--- config.mk ---
export PLATFORM = ihp-sg13g2
export DESIGN_NAME = rd_burst_sched
export DESIGN_NICKNAME = d
export VERILOG_FILES = /design/src/rtl/rd_burst_sched_pkg.sv /design/src/rtl/rd_burst_sched_rr_pick.sv /design/src/rtl/rd_burst_sched.sv
export SDC_FILE = /design/constraint.sdc
export NUM_CORES = 1
export LEC_CHECK = 0
export ABC_AREA = 1
export BUFFER_PORTS_ARGS = -buffer_cell sg13g2_buf_4
export CAP_MARGIN = 30
export CORE_MARGIN = 17
export CORE_UTILIZATION = 55
export CTS_BUF_LIST = sg13g2_buf_4 sg13g2_buf_8
export CTS_CLUSTER_SIZE = 8
export DETAILED_ROUTE_END_ITERATION = 10
export GPL_TIMING_DRIVEN = 0
export PLACE_DENSITY = 0.77
export SLEW_MARGIN = 20
export SYNTH_ARGS = -nofsm -noshare
export SYNTH_HDL_FRONTEND = slang
export SYNTH_SLANG_ARGS = --single-unit
--- constraint.sdc ---
create_clock -name clk -period 2.68 [get_ports clk]
set_input_delay 0.134 -clock clk [delete_from_list [all_inputs] [get_ports clk]]
set_output_delay 0.134 -clock clk [all_outputs]
set_load 0.05 [all_outputs]
--- src/rtl/rd_burst_sched_pkg.sv ---
// Shared types and helpers for the read-burst scheduler.
package rd_sched_pkg;

    // Scheduler FSM states.
    typedef enum logic [1:0] {
        IDLE  = 2'd0,
        GRANT = 2'd1,
        BURST = 2'd2,
        GAP   = 2'd3
    } state_t;

    // Default widths used when the top is instantiated without overrides.
    localparam int DEF_PTR_W   = 5;
    localparam int DEF_BURST_W = 3;

    // Beats in a burst for a given length field; 0 encodes the maximum,
    // 2**burst_w, so every field value describes a non-empty burst.
    function automatic int unsigned burst_beats(input int unsigned len,
                                                input int unsigned burst_w);
        int unsigned beats;
        beats = len;
        if (len == 0) begin
            beats = 32'd1 << burst_w;
        end
        return beats;
    endfunction

endpackage

--- src/rtl/rd_burst_sched_rr_pick.sv ---
// Combinational round-robin picker: searches req starting just after the
// previous winner and wrapping, returning the first set bit.
module rr_pick #(
    parameter int NREQ  = 4,
    parameter int IDX_W = 2
) (
    input  logic [NREQ-1:0]  req,
    input  logic [IDX_W-1:0] last_gnt,
    output logic [NREQ-1:0]  winner_oh,
    output logic [IDX_W-1:0] winner_idx,
    output logic             any
);

    logic             found;
    logic [IDX_W-1:0] idx;

    // Walk the NREQ positions after last_gnt; the previous winner is checked
    // last so it only wins again when nobody else is asking.
    always_comb begin
        winner_oh  = '0;
        winner_idx = '0;
        found      = 1'b0;
        idx        = '0;
        for (int k = 1; k <= NREQ; k++) begin
            idx = IDX_W'((int'(last_gnt) + k) % NREQ);
            if (!found && req[idx]) begin
                found          = 1'b1;
                winner_idx     = idx;
                winner_oh[idx] = 1'b1;
            end
        end
    end

    assign any = |req;

endmodule

--- src/rtl/rd_burst_sched.sv ---
// Round-robin read-burst scheduler sharing one buffer read pointer between
// NREQ requesters. Each grant runs a fixed-length burst, followed by one dead
// cycle before the next arbitration.
module rd_burst_sched
    import rd_sched_pkg::*;
#(
    parameter int NREQ    = 4,
    parameter int PTR_W   = DEF_PTR_W,
    parameter int BURST_W = DEF_BURST_W
) (
    input  logic               clk,
    input  logic               resetn,
    input  logic               ready,
    input  logic [NREQ-1:0]    req,
    input  logic [BURST_W-1:0] cfg_burst_len,
    output logic [NREQ-1:0]    gnt,
    output logic               rd_en,
    output logic [PTR_W-1:0]   read_pointer,
    output logic               overflow,
    output logic               busy,
    output logic               done
);

    localparam int IDX_W = (NREQ > 1) ? $clog2(NREQ) : 1;
    localparam int CNT_W = BURST_W + 1;

    state_t           state_reg, state_next;
    logic [NREQ-1:0]  gnt_reg;
    logic [IDX_W-1:0] last_gnt_reg;
    logic [CNT_W-1:0] len_reg;
    logic [CNT_W-1:0] beat_cnt_reg;
    logic [PTR_W-1:0] ptr_reg;

    logic [NREQ-1:0]  pick_oh;
    logic [IDX_W-1:0] pick_idx;
    logic             pick_any;

    logic             granted_req;
    logic             last_beat;
    logic             beat;
    logic             burst_end;

    rr_pick #(
        .NREQ  (NREQ),
        .IDX_W (IDX_W)
    ) u_pick (
        .req        (req),
        .last_gnt   (last_gnt_reg),
        .winner_oh  (pick_oh),
        .winner_idx (pick_idx),
        .any        (pick_any)
    );

    // The owner still holding its request is what makes a BURST cycle a beat;
    // other requesters' lines are masked off by the registered grant.
    assign granted_req = |(req & gnt_reg);
    assign last_beat   = (beat_cnt_reg == (len_reg - CNT_W'(1)));

    // Next-state and per-cycle strobes; a dropped request ends the burst
    // without consuming a pointer address.
    always_comb begin
        state_next = state_reg;
        beat       = 1'b0;
        burst_end  = 1'b0;
        case (state_reg)
            IDLE: begin
                if (ready && pick_any) begin
                    state_next = GRANT;
                end
            end
            GRANT: begin
                state_next = BURST;
            end
            BURST: begin
                if (!granted_req) begin
                    burst_end  = 1'b1;
                    state_next = GAP;
                end else begin
                    beat = 1'b1;
                    if (last_beat) begin
                        burst_end  = 1'b1;
                        state_next = GAP;
                    end
                end
            end
            GAP: begin
                state_next = IDLE;
            end
            default: begin
                state_next = IDLE;
            end
        endcase
    end

    // State register.
    always_ff @(posedge clk or negedge resetn) begin
        if (!resetn) begin
            state_reg <= IDLE;
        end else begin
            state_reg <= state_next;
        end
    end

    // Grant, round-robin history and burst length, captured at arbitration.
    // last_gnt resets to the top index so requester 0 is searched first.
    always_ff @(posedge clk or negedge resetn) begin
        if (!resetn) begin
            gnt_reg      <= '0;
            last_gnt_reg <= IDX_W'(NREQ - 1);
            len_reg      <= '0;
        end else begin
            if (state_reg == IDLE && state_next == GRANT) begin
                gnt_reg      <= pick_oh;
                last_gnt_reg <= pick_idx;
                len_reg      <= CNT_W'(burst_beats(int'(cfg_burst_len), BURST_W));
            end else if (state_reg == BURST && state_next == GAP) begin
                gnt_reg <= '0;
            end
        end
    end

    // Beat counter: cleared in GRANT so every burst counts from zero.
    always_ff @(posedge clk or negedge resetn) begin
        if (!resetn) begin
            beat_cnt_reg <= '0;
        end else if (state_reg == GRANT) begin
            beat_cnt_reg <= '0;
        end else if (beat) begin
            beat_cnt_reg <= beat_cnt_reg + CNT_W'(1);
        end
    end

    // Shared read pointer: advances once per beat and wraps naturally; it is
    // deliberately carried across bursts so consecutive bursts read onward.
    always_ff @(posedge clk or negedge resetn) begin
        if (!resetn) begin
            ptr_reg <= '0;
        end else if (beat) begin
            ptr_reg <= ptr_reg + PTR_W'(1);
        end
    end

    assign gnt          = gnt_reg;
    assign rd_en        = beat;
    assign read_pointer = ptr_reg;
    assign overflow     = beat && (&ptr_reg);
    assign done         = burst_end;
    assign busy         = (state_reg != IDLE);

endmodule

==> results of run 1 <==
==> logic make-up after synthesis <==
family / Yosys count / synth area share, %
AOI/OAI and AO/OA: 16 / 5.73
DFF: 21 / 40.6
xor gates and xnor gates: 11 / 6.31
buffers and inverters: 22 / 6.67
and+or+nand+nor: 119 / 40.6
==> layout make-up <==
class	instances	area, um^2
Inverter	19	112
Buffer	3	56.2
Clock inverter	3	16.3
Clock buffer	5	72.6
Timing Repair Buffer	28	363
Sequential cell	21	1030
Multi-Input combinational cell	146	1330
Fill cell	216	1340
==> through the flow <==
step	std cells	worst slack, ps	hold slack (ps)
after detailed placement	217	1300	290
after global placement	211	1460	282
after CTS	225	1220	124
final	225	1240	131
after global routing	225	1100	123
after floorplan	189	1110	231
==> worst max-delay path, stage by stage (launching register included) <==
cell,delay [ps]
dfrbpq_1,220
nand2_1,70
nand2_1,40
nor2_1,50
nor2b_2,130
inv_2,80
nor2b_2,130
nand4_1,180
nor2b_1,90
buf_4,140
==> layer usage <==
layer | vias to the layer above | share of wire, % | GRT usage, % | routed length (um)
Metal1 | 693 | - | - | -
Metal2 | 568 | 50 | 15.8 | 2290
Metal3 | 15 | 48 | 11.3 | 2170
Metal4 | 0 | 1.8 | 0 | 83
Metal5 | - | 0 | 0 | 0
==> cells in the final DEF (no fill, tap or decap) <==
master,n
nor2_1,25
inv_2,5
nor4_1,1
a21oi_1,8
buf_1,6
buf_4,27
o21ai_1,8
nor3_1,3
nand3_1,17
nand4_1,6
inv_1,17
xnor2_1,7
nor3_2,1
xor2_1,4
nor2b_1,10
dfrbpq_1,21
buf_8,2
nor2_2,6
buf_2,1
nand2b_1,2
nand2_2,11
nor2b_2,2
nand2_1,35
==> power by group <==
group | switching (mW) | internal [mW]
Combinational | 0.433 | 0.276
Sequential | 0.0629 | 0.575
Clock | 0.0697 | 0.0721
Total | 0.566 | 0.923
==> worst paths after layout <==
check                                  end  slack [ps]  cells after the start
hold / removal                  len_reg[0]         130                      3
hold reg to reg            read_pointer[4]         300                      1
max in group asynchronous  beat_cnt_reg[1]        2040                      3
min in group asynchronous  read_pointer[2]         340                      2
setup reg to reg                    gnt[0]        1250                     12
setup / recovery                  overflow        1240                      9
==> summary.md, run 1 <==
| Metric | Value |
|---|---|
| Status | `completed` |
| Die width | `102 um` |
| Clock Sinks | `21` |
| GR Overflow Total | `0` |
| Max-cap violations | `0` |
| Clock Latency Late Sink | `180 ps` |
| Slew HR | `90.6%` |
| PostCTS Resize Cnt | `0` |
| Routed vias/inst | `5.67` |
| Placed wire-length estimate | `3670 um` |
| Mapped cell area | `2530 um^2` |
| Hold_buf cts | `0` |
| Critical path required time | `2550 ps` |
| Die Area | `10,400 um^2` |
| DR WL/cell | `20.2 um` |
| Pwr Total | `1.49 mW` |
| CTS H-tree lvls | `2` |
| Top Ports | `23` |
| Util after Layout | `69.1%` |
| Drc violations | `0` |
| Tot GR Track Use | `6.65%` |
| R2r startpoint | `last_gnt_reg[0]` |
| Most frequent cells after synthesis | `nand2_1 (35), nor2_1 (25), dfrbpq_1 (21), nand3_1 (17), inv_1 (14)` |
| Port Buffers | `22` |
| Clk_skew | `0.815 ps` |
| Detailed Routing Iterations Pass 1 | `4` |
| Core area | `4320 um^2` |
| CP arrival | `1310 ps` |
| Clock root cell | `buf_4` |
| Crit path launch | `gnt[2]` |
| TritonCTS buffer count | `5` |
| Critical path endpoint category | `output pin` |
| Final Hold Viols | `0` |
| First-pass GRT wire length | `7900 um` |
| Synth cell types | `21` |
| CTS tree | `done` |
| Post-CTS setup buffer count | `0` |
| Slew @ Worst Pin | `236 ps` |
| Power density cells | `499 nW/um^2` |
| Final Wtd Congestion | `0.507` |
| VDD IR max | `4.49 mV` |
| N_diodes | `0` |
| Vias | `1,276` |
| Largest net degree at the start of global routing | `9` |
| Final TNS setup | `0 ps` |
| RSZ-0062 raised after global routing | `no` |
| Sequential fraction of the synthesis area | `40.6%` |
| Post-synth net total | `199` |
| Fin crit share | `53.8%` |
| Yosys warning total | `1` |
| Dpl cell area | `2890 um^2` |
| Period minus WS final | `1440 ps` |
| # nets final | `234` |
| Starting Density | `58.6%` |
| Main synth FF type | `dfrbpq_1` |
| Post-route ant nets | `0` |
| CP startpoint kind | `flop` |
| Leak Pwr | `102 nW` |
| Vias in the first global route | `1,379` |
| Leading area contributor after synthesis | `dfrbpq_1` |
| Final slew viol count | `0` |
| Max reg flops | `5` |
| WL final | `4540 um` |
| Register clock-pin slew on the reported worst setup and hold paths | `40 ps` |
| DR iter-0 viols | `51` |
| Mean Syn Cell Area | `13.4 um^2` |
| Worst Min Path Start | `cfg_burst_len[0]` |
| Post-route cell area | `2980 um^2` |
| Die Span Y | `102 um` |
| Clk buf depth | `2` |
| Tap cell count | `0` |
| #FFs+latches synth | `21` |
| Setup CP Type | `flop to output pin` |
| Crit path max fanout | `6` |
| Fraction of layout cells with a size suffix above 1 | `24.4%` |
| Fmax | `693 MHz` |
| Most common cell in the synthesized netlist | `nand2_1` |
| Hold Crit Class | `input port to flop` |
| Post-Syn Instances | `189` |
| Setup violations, final | `0` |
| Synth top area share | `40.6%` |
| Area growth, synth to finish | `17.8%` |
| Initial antenna violation count | `0` |
| FP Rows | `17` |
| Synth area leaders | `dfrbpq_1 (41%), nand2_1 (10%), nor2_1 (7.2%), nand3_1 (6.1%), nand2_2 (4.7%)` |
| Max-fanout violation count | `0` |
Power figures use the tool's default switching activity.
==> run 2, diff against run 1 <==
- clock period: 2.68 -> 1.36 ns (I/O delays scaled with it)
==> summary.md, run 2 (same netlist as run 1, synthesis figures left out) <==
| Metric | Value |
|---|---|
| Clock Latency Late Sink | `190 ps` |
| Hold_buf cts | `0` |
| Top Ports | `23` |
| Clk buf depth | `2` |
| Detailed Routing Iterations Pass 1 | `6` |
| Commonest cells after routing, fill and taps aside | `nand2_1 (34), buf_4 (27), nor2_1 (25), inv_1 (17), nand3_1 (17)` |
| Drc violations | `0` |
| CP startpoint kind | `flop` |
| Post-route ant nets | `0` |
| Util after Layout | `71.1%` |
| Register clock-pin slew on the reported worst setup and hold paths | `50 ps` |
| CTS H-tree lvls | `2` |
| Core area | `4320 um^2` |
| Number of cells after detailed placement | `217` |
| Max reg flops | `5` |
| Fin crit share | `93.3%` |
| Post-route cell area | `3070 um^2` |
| Starting Density | `58.6%` |
| Vias in the first global route | `1,377` |
| GR Overflow Total | `0` |
| Die Span Y | `102 um` |
| Setup CP Type | `flop to flop` |
| Setup violations, final | `0` |
| Final slew viol count | `0` |
| Dpl cell area | `2900 um^2` |
| Port Buffers | `22` |
| Power density cells | `983 nW/um^2` |
| Final Hold Viols | `0` |
| VDD IR max | `13.6 mV` |
| CP arrival | `1350 ps` |
| Placed wire-length estimate | `3760 um` |
| Routed vias/inst | `5.84` |
| Reg2Reg Depth | `9` |
| Non-Filler Instances | `234` |
| Largest net degree at the start of global routing | `9` |
| First-pass GRT wire length | `7760 um` |
| R2R Setup Slk | `90 ps` |
| DR iter-0 viols | `86` |
| Area growth, synth to finish | `21.2%` |
| Worst hold slack | `58.4 ps` |
| DR WL/cell | `20.4 um` |
| Commonest non-fill, non-tap cell in the layout | `nand2_1` |
| # nets final | `243` |
| Fmax | `788 MHz` |
| Die Area | `10,400 um^2` |
| Clock root cell | `buf_4` |
| Max-fanout violation count | `0` |
| Fraction of layout cells with a size suffix above 1 | `27.4%` |
| Leak Pwr | `97.7 nW` |
| Critical path endpoint category | `flop` |
| Clock Sinks | `21` |
| Slew @ Worst Pin | `262 ps` |
| N_diodes | `0` |
| Slew HR | `89.6%` |
| CTS tree | `done` |
| Hold Crit Class | `input port to asynchronous set/reset pin` |
| Status | `completed` |
| Period minus WS final | `1270 ps` |
| Clk_skew | `6.53 ps` |
| FP Rows | `17` |
| Max-cap violations | `0` |
| Die width | `102 um` |
| Final Wtd Congestion | `0.497` |
| Tap cell count | `0` |
| Pwr Total | `3.01 mW` |
| TritonCTS buffer count | `5` |
| Crit path max fanout | `8` |
| WL final | `4780 um` |
| Tot GR Track Use | `6.54%` |
| Initial antenna violation count | `0` |
| Critical path required time | `1440 ps` |
| Vias | `1,366` |
run 2: cell types whose count changed in the layout (fill, tap and decap cells not counted), sizes merged:
cell / change
buf: +9
run 2: through the flow:
step	setup slack (ps)	TNS, ps
after floorplan	59.2	0
after global placement	234	0
after detailed placement	-2.90	-3.69
after CTS	23.0	0
after global routing	-17.2	-25.2
final	90.6	0
run 2: cell type report:
| cell class | count | area (um^2) |
|---|---|---|
| Multi-Input combinational cell | 146 | 1340 |
| Timing Repair Buffer | 37 | 432 |
| Inverter | 19 | 112 |
| Sequential cell | 21 | 1040 |
| Fill cell | 216 | 1250 |
| Buffer | 3 | 56.2 |
| Clock buffer | 5 | 72.6 |
| Clock inverter | 3 | 16.3 |
run 2: timing repair:
action,in CTS,in global routing
setup buffers,1,8
cloned,0,0
endpoints found under the setup margin,4,8
pin swaps,0,1
gates resized for setup,1,3
run 2: worst paths after layout:
kind                                  start         endpoint
setup / recovery            last_gnt_reg[0]           gnt[2]
hold / removal                       resetn     state_reg[1]
setup reg to reg            last_gnt_reg[0]           gnt[2]
hold reg to reg             read_pointer[4]  read_pointer[4]
max in group asynchronous            resetn  read_pointer[1]
min in group clk           cfg_burst_len[1]       len_reg[1]
run 2: routing by layer:
layer,GRT usage [%],wire (um),up-vias
Metal2,16.5,2490,618
Metal4,0,150,2
Metal1,-,-,710
Metal3,10.5,2120,36
Metal5,0,17,-
run 2: critical path, cell delays in order (launching register included):
cell and delay [ps]:
dfrbpq_2 210, buf_8 80, buf_2 120, o21ai_1 70
nand2_2 130, nor2_1 230, nand3_1 140, nand3_1 80
nand2_1 60, nand2_1 50
run 2: report_power, final:
| part | switching, mW | internal, mW |
|---|---|---|
| clock | 0.147 | 0.142 |
| sequential | 0.122 | 1.14 |
| combinational | 0.883 | 0.581 |
| total | 1.15 | 1.86 |
==> run 3, diff against run 2 <==
- RECOVER_POWER: unset -> 25
==> summary.md, run 3 (same netlist as run 1, synthesis figures left out) <==
| Metric | Value |
|---|---|
| Fill cells | `217` |
| Core area | `4320 um^2` |
| Status | `completed` |
| Slew @ Worst Pin | `262 ps` |
| Commonest cells after routing, fill and taps aside | `nand2_1 (34), buf_4 (26), nor2_1 (25), inv_1 (17), nand3_1 (17)` |
| CP arrival | `1350 ps` |
| DR iter-0 viols | `86` |
| Crit path max-delay cell type | `nor2_1` |
| Clock root cell | `buf_4` |
| Hold Crit Class | `input port to flop` |
| Starting Density | `58.6%` |
| # nets final | `243` |
| Final Wtd Congestion | `0.497` |
| Max-cap violations | `0` |
| Fin crit share | `93.3%` |
| R2R Setup Slk | `90 ps` |
| Setup violations, final | `0` |
| Leak Pwr | `97.9 nW` |
| Port Buffers | `22` |
| Drc violations | `0` |
| Vias in the first global route | `1,377` |
| Crit path max fanout | `8` |
| Area growth, synth to finish | `20.9%` |
| Non-Filler Instances | `234` |
| Reg2Reg Depth | `9` |
| Top Ports | `23` |
| Clock Latency Late Sink | `190 ps` |
| N_diodes | `0` |
| Die width | `102 um` |
| Tap cell count | `0` |
| Number of cells after detailed placement | `217` |
| Final setup margin | `90.6 ps` |
| WL final | `4780 um` |
| First-pass GRT wire length | `7760 um` |
| CP Cell Sequence | `buf_8 > buf_2 > o21ai_1 > nand2_2 > nor2_1 > nand3_1 > nand3_1 > nand2_1 > nand2_1` |
| Detailed Routing Iterations Pass 1 | `6` |
| VDD IR max | `13.6 mV` |
| Final Hold Viols | `0` |
| Die Span Y | `102 um` |
| TritonCTS buffer count | `5` |
| Min-Delay Path Depth | `3` |
| Period minus WS final | `1270 ps` |
| CTS H-tree lvls | `2` |
| Slowest stage delay, CP | `230 ps` |
| Critical path endpoint category | `flop` |
| FP Rows | `17` |
| Clock Sinks | `21` |
| Top Usage Layer GRT | `Metal2` |
| Routed vias/inst | `5.83` |
| Power density cells | `985 nW/um^2` |
| Largest net degree at the start of global routing | `9` |
| Placed wire-length estimate | `3760 um` |
| GR Overflow Total | `0` |
| Initial antenna violation count | `0` |
| GR Layer Usage Metal3 | `10.5%` |
| Fmax | `788 MHz` |
| Tot GR Track Use | `6.54%` |
| Final slew viol count | `0` |
| Metal4 GRT Util | `0%` |
| Max-fanout violation count | `0` |
| Fraction of layout cells with a size suffix above 1 | `26.9%` |
| Commonest non-fill, non-tap cell in the layout | `nand2_1` |
| Max reg flops | `5` |
| CP startpoint kind | `flop` |
| Die Area | `10,400 um^2` |
| Vias | `1,364` |
| DR WL/cell | `20.4 um` |
| Clk_skew | `6.53 ps` |
| Post-route ant nets | `0` |
| CTS tree | `done` |
| Setup CP Type | `flop to flop` |
| Slew HR | `89.6%` |
| Register clock-pin slew on the reported worst setup and hold paths | `50 ps` |
| Worst slack at placement | `-2.90 ps` |
| Metal2 GRT Util | `16.5%` |
| Clk buf depth | `2` |
| Critical path required time | `1440 ps` |
-- run 3: cell count changes in the layout (fill, tap and decap cells not counted) --
| cell | before | now |
|---|---|---|
| buf_1 | 13 | 14 |
| buf_4 | 27 | 26 |
-- run 3: layout make-up --
type | instances | area, um^2 | area share [%]
Clock buffer | 5 | 72.6 | 2.37
Buffer | 3 | 56.2 | 1.84
Multi-Input combinational cell | 146 | 1340 | 43.8
Timing Repair Buffer | 37 | 425 | 13.9
Inverter | 19 | 112 | 3.68
Sequential cell | 21 | 1040 | 33.9
Clock inverter | 3 | 16.3 | 0.533
-- run 3: power by group --
| group | internal [mW] | switching, mW | total [mW] |
|---|---|---|---|
| logic | 0.580 | 0.883 | 1.46 |
| clock network | 0.142 | 0.147 | 0.289 |
| registers | 1.14 | 0.122 | 1.26 |
-- run 3: layer usage --
layer | part of all wire [%] | up-vias | wire, um
Metal1 | - | 710 | -
Metal2 | 52 | 616 | 2490
Metal3 | 44 | 36 | 2120
Metal4 | 3.1 | 2 | 150
Metal5 | 0.36 | - | 17
-- run 3: critical path, delay by kind of cell, from the launching register on --
kind,cells,cell delay [ps]
flops,1,210
compound gates,1,70
buf+inv,2,200
simple gates,6,690
-- run 3: per-stage QoR --
stage	power, mW	utilization (%)	area [um^2]	hold WS (ps)	TNS, ps
3_3_place_gp	2.59	66.3	2860	250	0
6_report	3.01	70.9	3060	58.4	0
5_1_grt	3.19	70.9	3060	57.5	-25.2
3_5_place_dp	2.65	67.3	2900	256	-3.69
2_1_floorplan	2.27	-	2540	165	0
4_1_cts	2.95	69.5	3000	52.7	0
-- run 3: repair_timing --
action | in CTS | in global routing
gates cloned | 0 | 0
pin swaps | 0 | 1
gates resized for setup | 1 | 3
hold buffers | 0 | 0
endpoints found under the setup margin | 4 | 8
setup buffers | 1 | 8
-- run 3: final timing paths --
check | startpoint | endpoint
hold reg to reg | read_pointer[4] | read_pointer[4]
setup / recovery | last_gnt_reg[0] | gnt[2]
setup reg to reg | last_gnt_reg[0] | gnt[2]
max in group asynchronous | resetn | read_pointer[1]
min in group asynchronous | resetn | state_reg[1]
hold / removal | cfg_burst_len[1] | len_reg[1]
